===== src/rtl/mem_bus_pkg.sv =====
// Shared types and constants for the data-side memory bus: FSM encoding,
// address window layout and requester ids.
package mem_bus_pkg;

    typedef enum logic [1:0] {
        ST_IDLE    = 2'b00,
        ST_ISSUE   = 2'b01,
        ST_CAPTURE = 2'b10,
        ST_RESP    = 2'b11
    } bus_state_e;

    typedef enum logic [1:0] {
        TGT_PLIC  = 2'b00,
        TGT_CLINT = 2'b01,
        TGT_IO    = 2'b10,
        TGT_SRAM  = 2'b11
    } bus_target_e;

    localparam int SRAM_TOP_DEF  = 10;
    localparam int PERIPH_SEL_HI = 7;
    localparam int PERIPH_SEL_LO = 6;

    localparam logic [1:0] PERIPH_PLIC  = 2'b00;
    localparam logic [1:0] PERIPH_CLINT = 2'b01;
    localparam logic [1:0] PERIPH_IO    = 2'b10;
    localparam logic [1:0] PERIPH_RESVD = 2'b11;

    localparam logic PORT_LSU = 1'b0;
    localparam logic PORT_DMA = 1'b1;

endpackage


===== src/rtl/mem_addr_decode.sv =====
// Combinational address legality and target decode for the memory bus.
// Shared between the data-side arbiter and the fetch-side bus.
module mem_addr_decode
    import mem_bus_pkg::*;
#(
    parameter int ADDR_W   = 32,
    parameter int SRAM_TOP = SRAM_TOP_DEF
) (
    input  logic [ADDR_W-1:0] addr,
    output logic              legal,
    output logic [1:0]        target
);

    logic              aligned_s;
    logic              in_range_s;
    logic [ADDR_W-1:0] upper_s;

    // Alignment, window range and peripheral-select decode
    always_comb begin
        upper_s    = addr >> (SRAM_TOP + 1);
        aligned_s  = (addr[1:0] == 2'b00);
        in_range_s = (upper_s == {ADDR_W{1'b0}});
        if (addr[SRAM_TOP]) begin
            target = addr[PERIPH_SEL_HI:PERIPH_SEL_LO];
            legal  = aligned_s && in_range_s &&
                     (addr[PERIPH_SEL_HI:PERIPH_SEL_LO] != PERIPH_RESVD);
        end else begin
            target = TGT_SRAM;
            legal  = aligned_s && in_range_s;
        end
    end

endmodule


===== src/rtl/mem_bus_arbiter.sv =====
// Two-port round-robin arbiter for the shared data-memory/peripheral bus.
// Every access runs a fixed IDLE -> ISSUE -> CAPTURE -> RESP sequence.
module mem_bus_arbiter
    import mem_bus_pkg::*;
#(
    parameter int ADDR_W   = 32,
    parameter int DATA_W   = 32,
    parameter int SRAM_TOP = SRAM_TOP_DEF
) (
    input  logic              clk,
    input  logic              rst,
    input  logic              req0,
    input  logic              we0,
    input  logic [ADDR_W-1:0] addr0,
    input  logic [DATA_W-1:0] wdata0,
    output logic              gnt0,
    output logic              rvalid0,
    output logic              rerr0,
    output logic [DATA_W-1:0] rdata0,
    input  logic              req1,
    input  logic              we1,
    input  logic [ADDR_W-1:0] addr1,
    input  logic [DATA_W-1:0] wdata1,
    output logic              gnt1,
    output logic              rvalid1,
    output logic              rerr1,
    output logic [DATA_W-1:0] rdata1,
    output logic              mem_load,
    output logic              mem_store,
    output logic [ADDR_W-1:0] mem_addr,
    output logic [DATA_W-1:0] mem_wdata,
    input  logic [DATA_W-1:0] mem_rdata
);

    bus_state_e        state_r;
    bus_state_e        state_nxt_s;
    logic              last_grant_r;
    logic              winner_r;
    logic              we_r;
    logic              legal_r;
    logic              take_s;
    logic              pick_s;
    logic              sel_we_s;
    logic [ADDR_W-1:0] sel_addr_s;
    logic [DATA_W-1:0] sel_wdata_s;
    logic              dec_legal_s;
    logic [1:0]        dec_target_s;
    logic              legal_s;
    logic              gnt0_nxt_s;
    logic              gnt1_nxt_s;
    logic              load_nxt_s;
    logic              store_nxt_s;
    logic              rvalid0_nxt_s;
    logic              rvalid1_nxt_s;
    logic [DATA_W-1:0] resp_data_s;

    // Arbitration and next-state; requests are only looked at in IDLE
    always_comb begin
        state_nxt_s = state_r;
        take_s      = 1'b0;
        pick_s      = PORT_LSU;
        case (state_r)
            ST_IDLE: begin
                if (req0 && req1) begin
                    take_s = 1'b1;
                    pick_s = ~last_grant_r;
                end else if (req0) begin
                    take_s = 1'b1;
                    pick_s = PORT_LSU;
                end else if (req1) begin
                    take_s = 1'b1;
                    pick_s = PORT_DMA;
                end else begin
                    take_s = 1'b0;
                    pick_s = PORT_LSU;
                end
                if (take_s) begin
                    state_nxt_s = ST_ISSUE;
                end else begin
                    state_nxt_s = ST_IDLE;
                end
            end
            ST_ISSUE:   state_nxt_s = ST_CAPTURE;
            ST_CAPTURE: state_nxt_s = ST_RESP;
            ST_RESP:    state_nxt_s = ST_IDLE;
            default:    state_nxt_s = ST_IDLE;
        endcase
    end

    // Request field mux for the arbitration winner
    always_comb begin
        if (pick_s == PORT_DMA) begin
            sel_we_s    = we1;
            sel_addr_s  = addr1;
            sel_wdata_s = wdata1;
        end else begin
            sel_we_s    = we0;
            sel_addr_s  = addr0;
            sel_wdata_s = wdata0;
        end
    end

    mem_addr_decode #(
        .ADDR_W   (ADDR_W),
        .SRAM_TOP (SRAM_TOP)
    ) u_decode (
        .addr   (sel_addr_s),
        .legal  (dec_legal_s),
        .target (dec_target_s)
    );

    // The target must agree with the window bit; any disagreement is treated as illegal
    assign legal_s = dec_legal_s &&
                     ((dec_target_s == TGT_SRAM) == ~sel_addr_s[SRAM_TOP]);

    // Next values of the registered pulse outputs and the response data
    always_comb begin
        gnt0_nxt_s    = take_s && (pick_s == PORT_LSU);
        gnt1_nxt_s    = take_s && (pick_s == PORT_DMA);
        load_nxt_s    = take_s && legal_s && !sel_we_s;
        store_nxt_s   = take_s && legal_s && sel_we_s;
        rvalid0_nxt_s = (state_r == ST_CAPTURE) && (winner_r == PORT_LSU);
        rvalid1_nxt_s = (state_r == ST_CAPTURE) && (winner_r == PORT_DMA);
        if (legal_r && !we_r) begin
            resp_data_s = mem_rdata;
        end else begin
            resp_data_s = {DATA_W{1'b0}};
        end
    end

    // FSM state register
    always_ff @(posedge clk) begin
        if (rst) begin
            state_r <= ST_IDLE;
        end else begin
            state_r <= state_nxt_s;
        end
    end

    // Latched access fields; mem_addr/mem_wdata only move on IDLE->ISSUE
    always_ff @(posedge clk) begin
        if (rst) begin
            last_grant_r <= PORT_DMA;
            winner_r     <= PORT_LSU;
            we_r         <= 1'b0;
            legal_r      <= 1'b0;
            mem_addr     <= {ADDR_W{1'b0}};
            mem_wdata    <= {DATA_W{1'b0}};
        end else if (take_s) begin
            last_grant_r <= pick_s;
            winner_r     <= pick_s;
            we_r         <= sel_we_s;
            legal_r      <= legal_s;
            mem_addr     <= sel_addr_s;
            mem_wdata    <= sel_wdata_s;
        end
    end

    // Registered grant, strobe and response outputs
    always_ff @(posedge clk) begin
        if (rst) begin
            gnt0      <= 1'b0;
            gnt1      <= 1'b0;
            mem_load  <= 1'b0;
            mem_store <= 1'b0;
            rvalid0   <= 1'b0;
            rvalid1   <= 1'b0;
            rerr0     <= 1'b0;
            rerr1     <= 1'b0;
            rdata0    <= {DATA_W{1'b0}};
            rdata1    <= {DATA_W{1'b0}};
        end else begin
            gnt0      <= gnt0_nxt_s;
            gnt1      <= gnt1_nxt_s;
            mem_load  <= load_nxt_s;
            mem_store <= store_nxt_s;
            rvalid0   <= rvalid0_nxt_s;
            rvalid1   <= rvalid1_nxt_s;
            rerr0     <= rvalid0_nxt_s && !legal_r;
            rerr1     <= rvalid1_nxt_s && !legal_r;
            if (rvalid0_nxt_s) begin
                rdata0 <= resp_data_s;
            end
            if (rvalid1_nxt_s) begin
                rdata1 <= resp_data_s;
            end
        end
    end

endmodule


===== config.mk =====
export PLATFORM = asap7
export DESIGN_NAME = mem_bus_arbiter
export DESIGN_NICKNAME = d
export VERILOG_FILES = /design/src/rtl/mem_bus_pkg.sv /design/src/rtl/mem_addr_decode.sv /design/src/rtl/mem_bus_arbiter.sv
export SDC_FILE = /design/constraint.sdc
export NUM_CORES = 1
export LEC_CHECK = 0
export BUFFER_PORTS_ARGS = -buffer_cell BUFx2_ASAP7_75t_R
export CAP_MARGIN = 25
export CORE_MARGIN = 1.2
export CORE_UTILIZATION = 49
export CORNER = BC
export DETAILED_ROUTE_END_ITERATION = 8
export GPL_TIMING_DRIVEN = 0
export PLACE_DENSITY = 0.88
export SLEW_MARGIN = 10
export SYNTH_ARGS = -nofsm -noshare
export SYNTH_HDL_FRONTEND = slang
export SYNTH_SLANG_ARGS = --single-unit

===== constraint.sdc =====
# times in ps, capacitances in fF
create_clock -name clk -period 250 [get_ports clk]
set_input_delay 12.5 -clock clk [delete_from_list [all_inputs] [get_ports clk]]
set_output_delay 12.5 -clock clk [all_outputs]
set_load 0.5 [all_outputs]

==> impl_metrics.prom, run 1 <==
# TYPE chip_impl_metric gauge
chip_impl_metric{name="gpl.final_weighted_congestion",unit=""} 0.577
chip_impl_metric{name="drt_first_pass_iters",unit=""} 4
chip_impl_metric{name="die-height",unit="um"} 15.7
chip_impl_info{name="yosys.cell_count.top_type",value="INVx1"} 1
chip_impl_metric{name="max_transition_viols_final",unit=""} 0
chip_impl_metric{name="wl",unit="mm"} 3.61
chip_impl_metric{name="dr.first_iter.drc_count",unit=""} 245
chip_impl_metric{name="final-instance-count-excl-fill",unit=""} 1398
chip_impl_metric{name="timing.setup.tns",unit="ps"} 0
chip_impl_metric{name="antennaDiodeCount",unit=""} 0
chip_impl_metric{name="critPathRequiredTime",unit="ps"} 305
chip_impl_metric{name="max-cap-violations",unit=""} 0
chip_impl_metric{name="synth_largest_type_area_fraction",unit="%"} 47.4
chip_impl_metric{name="timing.critical_path.arrival",unit="ps"} 300
chip_impl_metric{name="grt_first_pass_wirelength",unit="mm"} 4.63
chip_impl_metric{name="die_area",unit="um2"} 248
chip_impl_metric{name="synth_sequential_area_ratio",unit="%"} 47.4
chip_impl_metric{name="dp.final_hpwl",unit="mm"} 2.02
chip_impl_metric{name="route.detailed.drc",unit=""} 0
chip_impl_metric{name="synth.lib_cells_used.distinct",unit=""} 28
chip_impl_metric{name="design_power_total",unit="uW"} 2810
chip_impl_metric{name="cts_repair_resize_count",unit=""} 0
chip_impl_metric{name="avgRoutedWirePerCell",unit="um"} 2.58
chip_impl_metric{name="period_share",unit="%"} 97.9
chip_impl_metric{name="fp-row-count",unit=""} 48
chip_impl_metric{name="ys_async_sr_fraction",unit="%"} 0
chip_impl_metric{name="maxSlewHeadroom",unit="%"} 80.9
chip_impl_metric{name="ioPinCount",unit=""} 302
chip_impl_metric{name="floorplan.initialDensity",unit="%"} 50.7
chip_impl_metric{name="placed_instances",unit=""} 1063
chip_impl_info{name="worstHoldPathType",value="in2reg"} 1
chip_impl_metric{name="synth.cell_area",unit="um2"} 87.3
chip_impl_info{name="cp-end-kind",value="flop"} 1
chip_impl_metric{name="min_period",unit="ps"} 245
chip_impl_metric{name="cts-root-to-sink-buffers",unit=""} 2
chip_impl_metric{name="post_drt_via_cell_ratio",unit=""} 7.13
chip_impl_metric{name="die_width",unit="um"} 15.7
chip_impl_info{name="synth_top_cells_by_count",value="INVx1, DFFHQNx1, OA211x2, AO21x1, AND2x2"} 1
chip_impl_metric{name="worst_clock_skew",unit="ps"} 4.36
chip_impl_info{name="synth.top_cells.by_area",value="DFFHQNx1, OA211x2, INVx1, AO222x2, AO21x1"} 1
chip_impl_metric{name="grt_use_total",unit="%"} 15.0
chip_impl_metric{name="max_h_tree_level",unit=""} 4
chip_impl_metric{name="fmax",unit="MHz"} 4090
chip_impl_metric{name="vdd_drop_max",unit="mV"} 7.69
chip_impl_metric{name="pin_count_of_the_biggest_net_entering_global_routing",unit=""} 17
chip_impl_info{name="rsz0062_at_grt",value="no"} 1
chip_impl_metric{name="timing_worst_slew_pin_value",unit="ps"} 61.1
chip_impl_metric{name="path_max_fanout",unit=""} 10
chip_impl_metric{name="cts_post_setup_buffers_inserted",unit=""} 0
chip_impl_metric{name="worst_setup_hold_path_clk_slew",unit="ps"} 13
chip_impl_info{name="startpoint_type",value="flop"} 1
chip_impl_info{name="dominantRegCellSynth",value="DFFHQNx1"} 1
chip_impl_metric{name="setup_viol",unit=""} 0
chip_impl_metric{name="yosysWarnings",unit=""} 1
chip_impl_metric{name="drtAntennaViolNets",unit=""} 0
chip_impl_metric{name="final_hold_viol_count",unit=""} 0
chip_impl_metric{name="syn_avg_cell_area",unit="um2"} 0.131
chip_impl_metric{name="clock_buffers_created_by_tritoncts",unit=""} 17
chip_impl_metric{name="finalNetCount",unit=""} 1456
chip_impl_metric{name="pwr_density_cell",unit="nW/um2"} 20000
chip_impl_info{name="timing.setup.critical_path_class",value="reg2reg"} 1
chip_impl_metric{name="hold-worst-slack",unit="ps"} 0.668
chip_impl_metric{name="synth.ff_latch_count",unit=""} 142
chip_impl_metric{name="cts.sink_count",unit=""} 142
chip_impl_metric{name="synthesis.nets",unit=""} 833
chip_impl_metric{name="total_leakage_power",unit="uW"} 0.0914
chip_impl_info{name="outcome",value="finished, final reports clean"} 1
chip_impl_metric{name="routed_vias",unit=""} 9965
chip_impl_metric{name="area_growth_syn_to_layout",unit="%"} 60.9
chip_impl_metric{name="grt.overflow.total",unit=""} 0
chip_impl_metric{name="worst_skew_pair.late_latency",unit="ps"} 62
chip_impl_metric{name="vias_in_the_first_global_route",unit=""} 8869
chip_impl_info{name="tritoncts",value="built"} 1
chip_impl_metric{name="layout-drive-gt1-share",unit="%"} 67.8
chip_impl_info{name="synth_top_cell_by_area",value="DFFHQNx1"} 1
chip_impl_metric{name="floorplan.core_area",unit="um2"} 172
chip_impl_metric{name="numPortBuffers",unit=""} 300
chip_impl_metric{name="synthCells",unit=""} 667
chip_impl_info{name="clockRootBuffer",value="BUFx4"} 1
worst max-delay path: stages, from the launching register on:
cell and delay [ps]:
DFFHQNx1 49, AND3x2 21, OA21x2 17, BUFx6f 18, BUFx4f 20, OR4x1 27
BUFx2 15, AOI22x1 11, BUFx2 18, AND4x2 25, BUFx2 13
per-layer routing:
metal / part of all wire, % / wire length, um / GRT usage [%]
M7: 0 / 0 / 0
M3: 49 / 1770 / 31.2
M5: 10 / 362 / 7.93
M2: 26 / 927 / 27.3
M4: 15 / 551 / 6.81
M6: 0 / 0 / 0
report_power, final:
part / internal [uW] / switching (uW) / leakage, uW
registers: 1010 / 33.3 / 0.0231
clock network: 663 / 389 / 0.00601
logic: 411 / 310 / 0.0623
cell usage in the layout (no fill, tap or decap), drive strengths merged, types with 4 or more instances in the layout:
master / Yosys / final
INV: 145 / 152
NAND2: 4 / 4
DFFHQN: 142 / 142
OR3: 30 / 30
AOI21: 4 / 4
AND2: 62 / 62
OA211: 91 / 91
OR5: 4 / 4
AO222: 36 / 36
BUF: 51 / 679
AO22: 4 / 4
AO21: 66 / 66
AND3: 4 / 4
OR4: 8 / 8
through the flow:
step	util (%)	cell area (um2)	worst slack, ps
4_1_cts	78.0	134	11.9
6_report	81.5	140	5.28
3_3_place_gp	65.0	112	41.4
3_5_place_dp	65.0	112	40.6
5_1_grt	81.5	140	1.12
2_1_floorplan	-	87.3	54.9
cell families (layout without fill, tap and decap cells):
| family | count (synthesis) | in the layout | share of synthesized area [%] |
|---|---|---|---|
| AO/OA/AOI/OAI | 210 | 210 | 28.4 |
| buffers and inverters | 196 | 831 | 11.8 |
| flip-flops | 142 | 142 | 47.4 |
| AND/OR/NAND/NOR | 119 | 119 | 12.3 |
path summary, 6_finish.rpt:
path | slack [ps] | to | startpoint | cells past startpoint
max reg2reg | 5 | mem_load | state_r[1] | 10
max | 5 | mem_load | state_r[1] | 10
min reg2reg | 52 | mem_addr[29] | mem_addr[29] | 2
min | 0.7 | mem_addr[22] | addr0[22] | 4
state kept, by name, indices dropped and copies added, names as in the netlist:
name          flops
gnt0              1
gnt1              1
last_grant_r      1
legal_r           1
mem_addr         32
mem_load          1
mem_store         1
mem_wdata        32
rdata0           32
rdata1           32
rerr0             1
rerr1             1
rvalid0           1
rvalid1           1
state_r           2
we_r              1
winner_r          1
cell type report:
class,count,area [um2]
Timing Repair Buffer,604,44.0
Fill cell,643,31.8
Clock buffer,24,5.61
Inverter,145,6.34
Multi-Input combinational cell,329,35.6
Sequential cell,142,41.4
Buffer,51,3.92
Tap cell,96,2.80
Clock inverter,7,0.671
timing repair:
item | 4_1_cts | 5_1_grt
hold buffers | 220 | 84
endpoints found under the setup margin | 0 | 0
endpoints found under the hold margin | 128 | 45
Power figures use the tool's default switching activity.
==> run 2: changes to the inputs <==
--- a/config.mk
+++ b/config.mk
@@ -5,14 +5,16 @@
 export SDC_FILE = /design/constraint.sdc
 export NUM_CORES = 1
 export LEC_CHECK = 0
+export ABC_AREA = 0
 export BUFFER_PORTS_ARGS = -buffer_cell BUFx2_ASAP7_75t_R
-export CAP_MARGIN = 25
+export CAP_MARGIN = 20
 export CORE_MARGIN = 1.2
-export CORE_UTILIZATION = 49
+export CORE_UTILIZATION = 50
 export CORNER = BC
+export CTS_BUF_LIST = BUFx2_ASAP7_75t_R
 export DETAILED_ROUTE_END_ITERATION = 8
 export GPL_TIMING_DRIVEN = 0
-export PLACE_DENSITY = 0.88
+export PLACE_DENSITY = 0.89
 export SLEW_MARGIN = 10
 export SYNTH_ARGS = -nofsm -noshare
 export SYNTH_HDL_FRONTEND = slang
==> run 2 against run 1 <==
- sequential cell count is the same
- hold slack improved by 2.3 ps
- critical endpoint is now mem_store
- fmax up 0.38%
- die area shrank 1.7%
- clock power down 53%
- design area fell by 1.3%
- register-to-register slack hardly changed
- power decreased by 19%
==> impl_metrics.prom, run 2 (synthesis results as in run 1) <==
# TYPE chip_impl_metric gauge
chip_impl_metric{name="antennaDiodeCount",unit=""} 0
chip_impl_info{name="crit_slowest_cell",value="DFFHQNx1"} 1
chip_impl_metric{name="dp.final_hpwl",unit="mm"} 2.01
chip_impl_info{name="clockRootBuffer",value="BUFx2"} 1
chip_impl_metric{name="switching_share",unit="%"} 31.2
chip_impl_info{name="cp-end-kind",value="flop"} 1
chip_impl_metric{name="cts.sink_count",unit=""} 142
chip_impl_info{name="worstHoldPathType",value="in2reg"} 1
chip_impl_info{name="layout_commonest_cell",value="BUFx2"} 1
chip_impl_info{name="timing.setup.critical_path_class",value="reg2reg"} 1
chip_impl_metric{name="pin_count_of_the_biggest_net_entering_global_routing",unit=""} 17
chip_impl_metric{name="die-height",unit="um"} 15.6
chip_impl_info{name="crit-reg2reg-capture",value="mem_store"} 1
chip_impl_metric{name="ioPinCount",unit=""} 302
chip_impl_metric{name="die_area",unit="um2"} 244
chip_impl_metric{name="vias_in_the_first_global_route",unit=""} 8714
chip_impl_info{name="timing.critical_path.cells",value="AND3x2 -> OAI21x1 -> BUFx6f -> OR4x1 -> BUFx2 -> AOI22x1 -> BUFx2 -> AND4x2 -> BUFx2"} 1
chip_impl_metric{name="wl",unit="mm"} 3.66
chip_impl_metric{name="maxSlewHeadroom",unit="%"} 82.3
chip_impl_metric{name="pwr_density_cell",unit="nW/um2"} 16400
chip_impl_metric{name="fmax",unit="MHz"} 4100
chip_impl_info{name="hp-start",value="wdata1[4]"} 1
chip_impl_metric{name="avgRoutedWirePerCell",unit="um"} 2.57
chip_impl_metric{name="timing.final.ws_setup",unit="ps"} 6.21
chip_impl_metric{name="route.m4.wl",unit="um"} 550
chip_impl_metric{name="min_delay_path_depth",unit=""} 5
chip_impl_metric{name="route.detailed.drc",unit=""} 0
chip_impl_metric{name="switching_power",unit="uW"} 709
chip_impl_metric{name="clock_power_share",unit="%"} 21.6
chip_impl_metric{name="p_comb_share",unit="%"} 33.0
chip_impl_metric{name="grt_use_total",unit="%"} 14.9
chip_impl_metric{name="intPower",unit="uW"} 1560
chip_impl_info{name="rsz0062_at_grt",value="no"} 1
chip_impl_metric{name="floorplan.initialDensity",unit="%"} 51.3
chip_impl_metric{name="max_transition_viols_final",unit=""} 0
chip_impl_metric{name="finalNetCount",unit=""} 1480
chip_impl_metric{name="setup_viol",unit=""} 0
chip_impl_metric{name="p_seq_share",unit="%"} 45.4
chip_impl_metric{name="reg2regPathDepth",unit=""} 9
chip_impl_metric{name="vdd_drop_max",unit="mV"} 6.26
chip_impl_info{name="outcome",value="finished, final reports clean"} 1
chip_impl_metric{name="period_share",unit="%"} 97.5
chip_impl_metric{name="gpl.final_weighted_congestion",unit=""} 0.591
chip_impl_metric{name="die_width",unit="um"} 15.6
chip_impl_metric{name="routed_vias",unit=""} 10300
chip_impl_metric{name="design_power_total",unit="uW"} 2270
chip_impl_metric{name="fill_cells",unit=""} 658
chip_impl_metric{name="m3_wirelength",unit="mm"} 1.81
chip_impl_metric{name="timing_worst_slew_pin_value",unit="ps"} 56.5
chip_impl_metric{name="timing.setup.tns",unit="ps"} 0
chip_impl_metric{name="cts_repair_resize_count",unit=""} 0
chip_impl_metric{name="layout-drive-gt1-share",unit="%"} 68.4
chip_impl_metric{name="critPathRequiredTime",unit="ps"} 302
chip_impl_info{name="startpoint_type",value="flop"} 1
chip_impl_metric{name="drtAntennaViolNets",unit=""} 0
chip_impl_metric{name="r2r_setup_slack",unit="ps"} 6
chip_impl_metric{name="path_max_fanout",unit=""} 10
chip_impl_metric{name="area_growth_syn_to_layout",unit="%"} 58.8
chip_impl_metric{name="fp-row-count",unit=""} 48
chip_impl_metric{name="preCtsSetupSlack",unit="ps"} 42.5
chip_impl_metric{name="cts_post_setup_buffers_inserted",unit=""} 0
chip_impl_metric{name="hold_buffers",unit=""} 222
chip_impl_metric{name="grt.overflow.total",unit=""} 0
chip_impl_metric{name="timing.critical_path.slowest_cell_delay",unit="ps"} 53
chip_impl_metric{name="dr.first_iter.drc_count",unit=""} 277
chip_impl_metric{name="max_h_tree_level",unit=""} 4
chip_impl_metric{name="drt_first_pass_iters",unit=""} 6
chip_impl_metric{name="max-cap-violations",unit=""} 0
chip_impl_metric{name="clock_buffers_created_by_tritoncts",unit=""} 17
chip_impl_metric{name="cts-root-to-sink-buffers",unit=""} 2
chip_impl_metric{name="grt_first_pass_wirelength",unit="mm"} 4.58
chip_impl_metric{name="floorplan.core_area",unit="um2"} 170
chip_impl_info{name="crit_top_cell",value="BUFx2"} 1
chip_impl_metric{name="min_period",unit="ps"} 244
chip_impl_info{name="final_cell_mix",value="BUFx2, INVx1, DFFHQNx1"} 1
chip_impl_metric{name="total_leakage_power",unit="uW"} 0.0884
chip_impl_metric{name="worst_skew_pair.late_latency",unit="ps"} 60
chip_impl_metric{name="final_hold_viol_count",unit=""} 0
chip_impl_metric{name="numPortBuffers",unit=""} 300
chip_impl_info{name="terminating_pin_of_the_worst_hold_path",value="mem_wdata[4]"} 1
chip_impl_info{name="r2r_start",value="state_r[1]"} 1
chip_impl_metric{name="worst_clock_skew",unit="ps"} 4.89
chip_impl_info{name="tritoncts",value="built"} 1
chip_impl_metric{name="timing.critical_path.arrival",unit="ps"} 296
chip_impl_metric{name="worst_setup_hold_path_clk_slew",unit="ps"} 31
chip_impl_metric{name="wirelength_m2",unit="um"} 963
chip_impl_metric{name="post_drt_via_cell_ratio",unit=""} 7.27
-- run 2: cell types whose count changed in the layout (fill, tap and decap cells not counted) --
| cell | previous run | this run |
|---|---|---|
| INVx2 | 0 | 2 |
| BUFx2 | 651 | 694 |
| CKINVDCx5p33 | 0 | 1 |
| INVx4 | 0 | 6 |
| BUFx10 | 16 | 0 |
| BUFx24 | 3 | 0 |
| INVx5 | 4 | 1 |
| BUFx4 | 1 | 0 |
| BUFx12 | 4 | 0 |
-- run 2: area by class of cell --
type	count	area, um2	area share (%)
flip-flops and latches	142	41.4	29.9
multi-input cells	329	35.6	25.7
repair buffers	628	45.8	33.0
clock buffers	19	1.39	1.00
clock inverters	13	1.33	0.957
well taps	96	2.80	2.02
inverters	145	6.34	4.58
plain buffers	51	3.92	2.83
-- run 2: worst max-delay path by stage --
stage	startpoint	to	slack [ps]	cells after the start
global route	state_r[1]	mem_store	2	9
CTS	state_r[1]	mem_store	17	9
detailed placement	state_r[1]	mem_store	43	7
finish	state_r[1]	mem_store	6	9
global placement	state_r[1]	mem_store	43	7
floorplan	state_r[1]	mem_load	55	6
-- run 2: power groups by stage --
stage | Combinational (uW) | Clock [uW] | Sequential, uW
6_report | 751 | 490 | 1030
5_1_grt | 768 | 508 | 1040
4_1_cts | 654 | 479 | 1030
3_5_place_dp | 552 | 0 | 1060
3_3_place_gp | 546 | 0 | 1060
2_1_floorplan | 347 | 0 | 1060
-- run 2: through the flow --
step	hold WS [ps]	instance area (um2)	cells	util, %
after CTS	-23.2	131	1317	76.9
after global routing	-0.371	139	1423	81.5
after floorplan	16.9	87.3	667	-
after global placement	28.7	112	1063	65.8
final	2.96	139	1423	81.5
after detailed placement	28.7	112	1063	65.8
-- run 2: routing by layer --
metal / track usage (%) / up-vias / part of all wire [%]
M7: 0.140 / - / 0
M6: 0.0258 / 0 / 0
M5: 6.60 / 2 / 9.3
M4: 6.19 / 312 / 15
M3: 31.1 / 1359 / 49
M2: 28.6 / 5081 / 26
M1: - / 3595 / -
-- run 2: worst max-delay path: cells and delay by family (launching register included) --
kind / cells / cell delay, ps
compound gates: 2 / 28
simple gates: 3 / 84
flops: 1 / 53
buf+inv: 4 / 69
==> run 3: changes to the inputs <==
--- a/config.mk
+++ b/config.mk
@@ -9,7 +9,7 @@
 export BUFFER_PORTS_ARGS = -buffer_cell BUFx2_ASAP7_75t_R
 export CAP_MARGIN = 20
 export CORE_MARGIN = 1.2
-export CORE_UTILIZATION = 50
+export CORE_UTILIZATION = 51
 export CORNER = BC
 export CTS_BUF_LIST = BUFx2_ASAP7_75t_R
 export DETAILED_ROUTE_END_ITERATION = 8
@@ -18,4 +18,6 @@
 export SLEW_MARGIN = 10
 export SYNTH_ARGS = -nofsm -noshare
 export SYNTH_HDL_FRONTEND = slang
+export SYNTH_HIERARCHICAL = 1
+export SYNTH_MINIMUM_KEEP_SIZE = 0
 export SYNTH_SLANG_ARGS = --single-unit
==> run 3 against run 2 <==
- the flow now finishes with violations (setup timing)
- critical path type unchanged
- wire length increased by 1.4%
- utilization fell by 1.0 points
- clock power shrank 7.1%
- clock skew shrank 0.53 ps
- design area rose by 4.1%
- sequential power rose by 4%
- synthesized area increased by 8.4%
- critical endpoint unchanged
- largest power group unchanged
- via count increased by 2.2%
==> impl_metrics.prom, run 3 <==
# TYPE chip_impl_metric gauge
chip_impl_info{name="outcome",value="complete, but fails checks"} 1
chip_impl_info{name="violations",value="setup timing"} 1
chip_impl_metric{name="synth_largest_type_area_fraction",unit="%"} 43.8
chip_impl_metric{name="die_area",unit="um2"} 257
chip_impl_metric{name="area_growth_syn_to_layout",unit="%"} 52.5
chip_impl_metric{name="path_max_fanout",unit=""} 9
chip_impl_metric{name="avgRoutedWirePerCell",unit="um"} 2.49
chip_impl_metric{name="synth.ff_latch_count",unit=""} 142
chip_impl_metric{name="floorplan.initialDensity",unit="%"} 52.8
chip_impl_metric{name="yosysWarnings",unit=""} 33
chip_impl_info{name="synth_top_cells_by_count",value="INVx1, DFFHQNx1, OA211x2, NAND2x1, AO21x1"} 1
chip_impl_metric{name="post_drt_via_cell_ratio",unit=""} 7.11
chip_impl_metric{name="numPortBuffers",unit=""} 300
chip_impl_info{name="final_cell_mix",value="BUFx2, INVx1, DFFHQNx1"} 1
chip_impl_metric{name="timing.critical_path.arrival",unit="ps"} 362
chip_impl_info{name="layout_commonest_cell",value="BUFx2"} 1
chip_impl_metric{name="timing_worst_slew_pin_value",unit="ps"} 54.1
chip_impl_metric{name="total_leakage_power",unit="uW"} 0.0900
chip_impl_info{name="timing.setup.critical_path_class",value="reg2reg"} 1
chip_impl_metric{name="worst_skew_pair.late_latency",unit="ps"} 60
chip_impl_metric{name="die-height",unit="um"} 16.0
chip_impl_info{name="dominantRegCellSynth",value="DFFHQNx1"} 1
chip_impl_info{name="hp-start",value="we0"} 1
chip_impl_metric{name="ioPinCount",unit=""} 302
chip_impl_metric{name="antennaDiodeCount",unit=""} 0
chip_impl_metric{name="syn_avg_cell_area",unit="um2"} 0.126
chip_impl_metric{name="timing.final.ws_setup",unit="ps"} -59.4
chip_impl_info{name="cp-end-kind",value="flop"} 1
chip_impl_info{name="startpoint_type",value="flop"} 1
chip_impl_metric{name="drt_first_pass_iters",unit=""} 6
chip_impl_metric{name="clock_buffers_created_by_tritoncts",unit=""} 17
chip_impl_info{name="worstHoldPathType",value="in2reg"} 1
chip_impl_metric{name="cts.sink_count",unit=""} 142
chip_impl_metric{name="vias_in_the_first_global_route",unit=""} 9608
chip_impl_info{name="yosys.cell_count.top_type",value="INVx1"} 1
chip_impl_metric{name="worst_setup_hold_path_clk_slew",unit="ps"} 28
chip_impl_metric{name="hold-worst-slack",unit="ps"} 5.93
chip_impl_metric{name="period_share",unit="%"} 124
chip_impl_info{name="rsz0062_at_grt",value="yes"} 1
chip_impl_metric{name="routed_vias",unit=""} 10600
chip_impl_metric{name="synth_sequential_area_ratio",unit="%"} 43.8
chip_impl_metric{name="critPathRequiredTime",unit="ps"} 302
chip_impl_info{name="synth.top_cells.by_area",value="DFFHQNx1, OA211x2, INVx1, NAND2x1, AO21x1"} 1
chip_impl_metric{name="final_hold_viol_count",unit=""} 0
chip_impl_metric{name="route.detailed.drc",unit=""} 0
chip_impl_metric{name="setup_viol",unit=""} 3
chip_impl_metric{name="post_place_instance_area",unit="um2"} 120
chip_impl_metric{name="grt_first_pass_wirelength",unit="mm"} 5.01
chip_impl_metric{name="fmax",unit="MHz"} 3230
chip_impl_metric{name="die_width",unit="um"} 16.0
chip_impl_metric{name="gpl.final_weighted_congestion",unit=""} 0.557
chip_impl_info{name="worstSetupStartpoint",value="state_r[1]"} 1
chip_impl_metric{name="max-cap-violations",unit=""} 0
chip_impl_metric{name="grt.overflow.total",unit=""} 0
chip_impl_metric{name="ys_async_sr_fraction",unit="%"} 0
chip_impl_info{name="r2r_start",value="state_r[1]"} 1
chip_impl_metric{name="synthCells",unit=""} 754
chip_impl_info{name="clockRootBuffer",value="BUFx2"} 1
chip_impl_metric{name="dr.first_iter.drc_count",unit=""} 303
chip_impl_metric{name="synthesis.nets",unit=""} 920
chip_impl_metric{name="wl",unit="mm"} 3.71
chip_impl_metric{name="max_h_tree_level",unit=""} 4
chip_impl_info{name="synth_top_cell_by_area",value="DFFHQNx1"} 1
chip_impl_metric{name="cts-root-to-sink-buffers",unit=""} 2
chip_impl_metric{name="min_period",unit="ps"} 309
chip_impl_metric{name="pin_count_of_the_biggest_net_entering_global_routing",unit=""} 17
chip_impl_metric{name="synth.cell_area",unit="um2"} 94.6
chip_impl_info{name="tritoncts",value="built"} 1
chip_impl_metric{name="timing.setup.tns",unit="ps"} -174
chip_impl_metric{name="max_transition_viols_final",unit=""} 0
chip_impl_metric{name="maxSlewHeadroom",unit="%"} 83.1
chip_impl_metric{name="drtAntennaViolNets",unit=""} 0
chip_impl_metric{name="fp-row-count",unit=""} 49
chip_impl_metric{name="dp.final_hpwl",unit="mm"} 2.05
chip_impl_metric{name="worst_clock_skew",unit="ps"} 4.36
chip_impl_metric{name="synth.lib_cells_used.distinct",unit=""} 25
chip_impl_metric{name="finalNetCount",unit=""} 1543
chip_impl_metric{name="pwr_density_cell",unit="nW/um2"} 16800
chip_impl_metric{name="layout-drive-gt1-share",unit="%"} 67.5
chip_impl_metric{name="floorplan.core_area",unit="um2"} 179
chip_impl_metric{name="vdd_drop_max",unit="mV"} 5.35
chip_impl_metric{name="stdcell_area",unit="um2"} 144
chip_impl_metric{name="grt_use_total",unit="%"} 15.2
-- run 3: changes by cell type after synthesis, moves of 7 or more --
cell     change
BUFx2        +7
AND2x2      -24
AO21x2      +31
OA211x2     +40
OA22x2      +32
OR3x1       -25
AO222x2     -36
NAND2x1     +66
-- run 3: logic make-up (layout without fill, tap and decap cells) --
logic type | count (synthesis) | in the layout | share of synthesized area [%]
AO/OA/AOI/OAI | 271 | 271 | 31.8
buffers and inverters | 210 | 845 | 11.9
flip-flops | 142 | 142 | 43.8
AND/OR/NAND/NOR | 131 | 131 | 12.5
-- run 3: critical path: stages, from the launching register on --
cell and delay, ps:
DFFHQNx2 48, AND2x4 17, OA211x2 35, BUFx6f 21
AND2x2 17, AO21x2 19, OR4x1 25, OR5x1 32
NOR3x1 14, AND5x1 29, OA211x2 24, OA21x2 17
-- run 3: path summary, 6_finish.rpt --
path	to	slack (ps)	cells past startpoint
worst max register to register	mem_store	-59	11
worst min-delay path	mem_load	6	6
worst min register to register	rerr1	42	1
worst max-delay path	mem_store	-59	11
-- run 3: repair_timing --
action,4_1_cts,5_1_grt
hold endpoints to repair,138,28
endpoints found under the setup margin,3,3
setup buffers,5,0
pin swaps,1,0
resized for setup,4,0
hold buffers,238,61
-- run 3: where the power goes --
| group | switching [uW] | internal, uW |
|---|---|---|
| sequential | 64.3 | 1010 |
| combinational | 388 | 504 |
| clock | 333 | 122 |
| total | 786 | 1640 |
-- run 3: cell type report --
type                       instances  area (um2)
tap                               98        2.86
sequential                       142        41.4
timing repair buffer             604        44.1
clock buffer                      18        1.31
clock inverter                    13       0.933
buffer                            61        4.83
inverter                         149        6.52
multi-input combinational        402        42.3
fill                             634        35.0
-- run 3: routing by layer --
layer | track usage [%] | up-vias | wire (um)
M7 | 0 | - | 0
M6 | 0 | 0 | 0
M5 | 6.23 | 2 | 253
M4 | 7.46 | 256 | 602
M3 | 31.3 | 1259 | 1790
M2 | 29.3 | 5283 | 1060
M1 | - | 3773 | -
-- run 3: per-stage QoR --
step                      power, uW  utilization, %  std cells  setup WS [ps]
after global placement         1770            66.8       1152          -58.8
after floorplan                1550               -        754          -44.0
after global routing           2470            80.5       1487          -62.3
after CTS                      2320            78.0       1426          -45.5
after detailed placement       1780            66.8       1152          -57.7
final                          2420            80.5       1487          -59.4
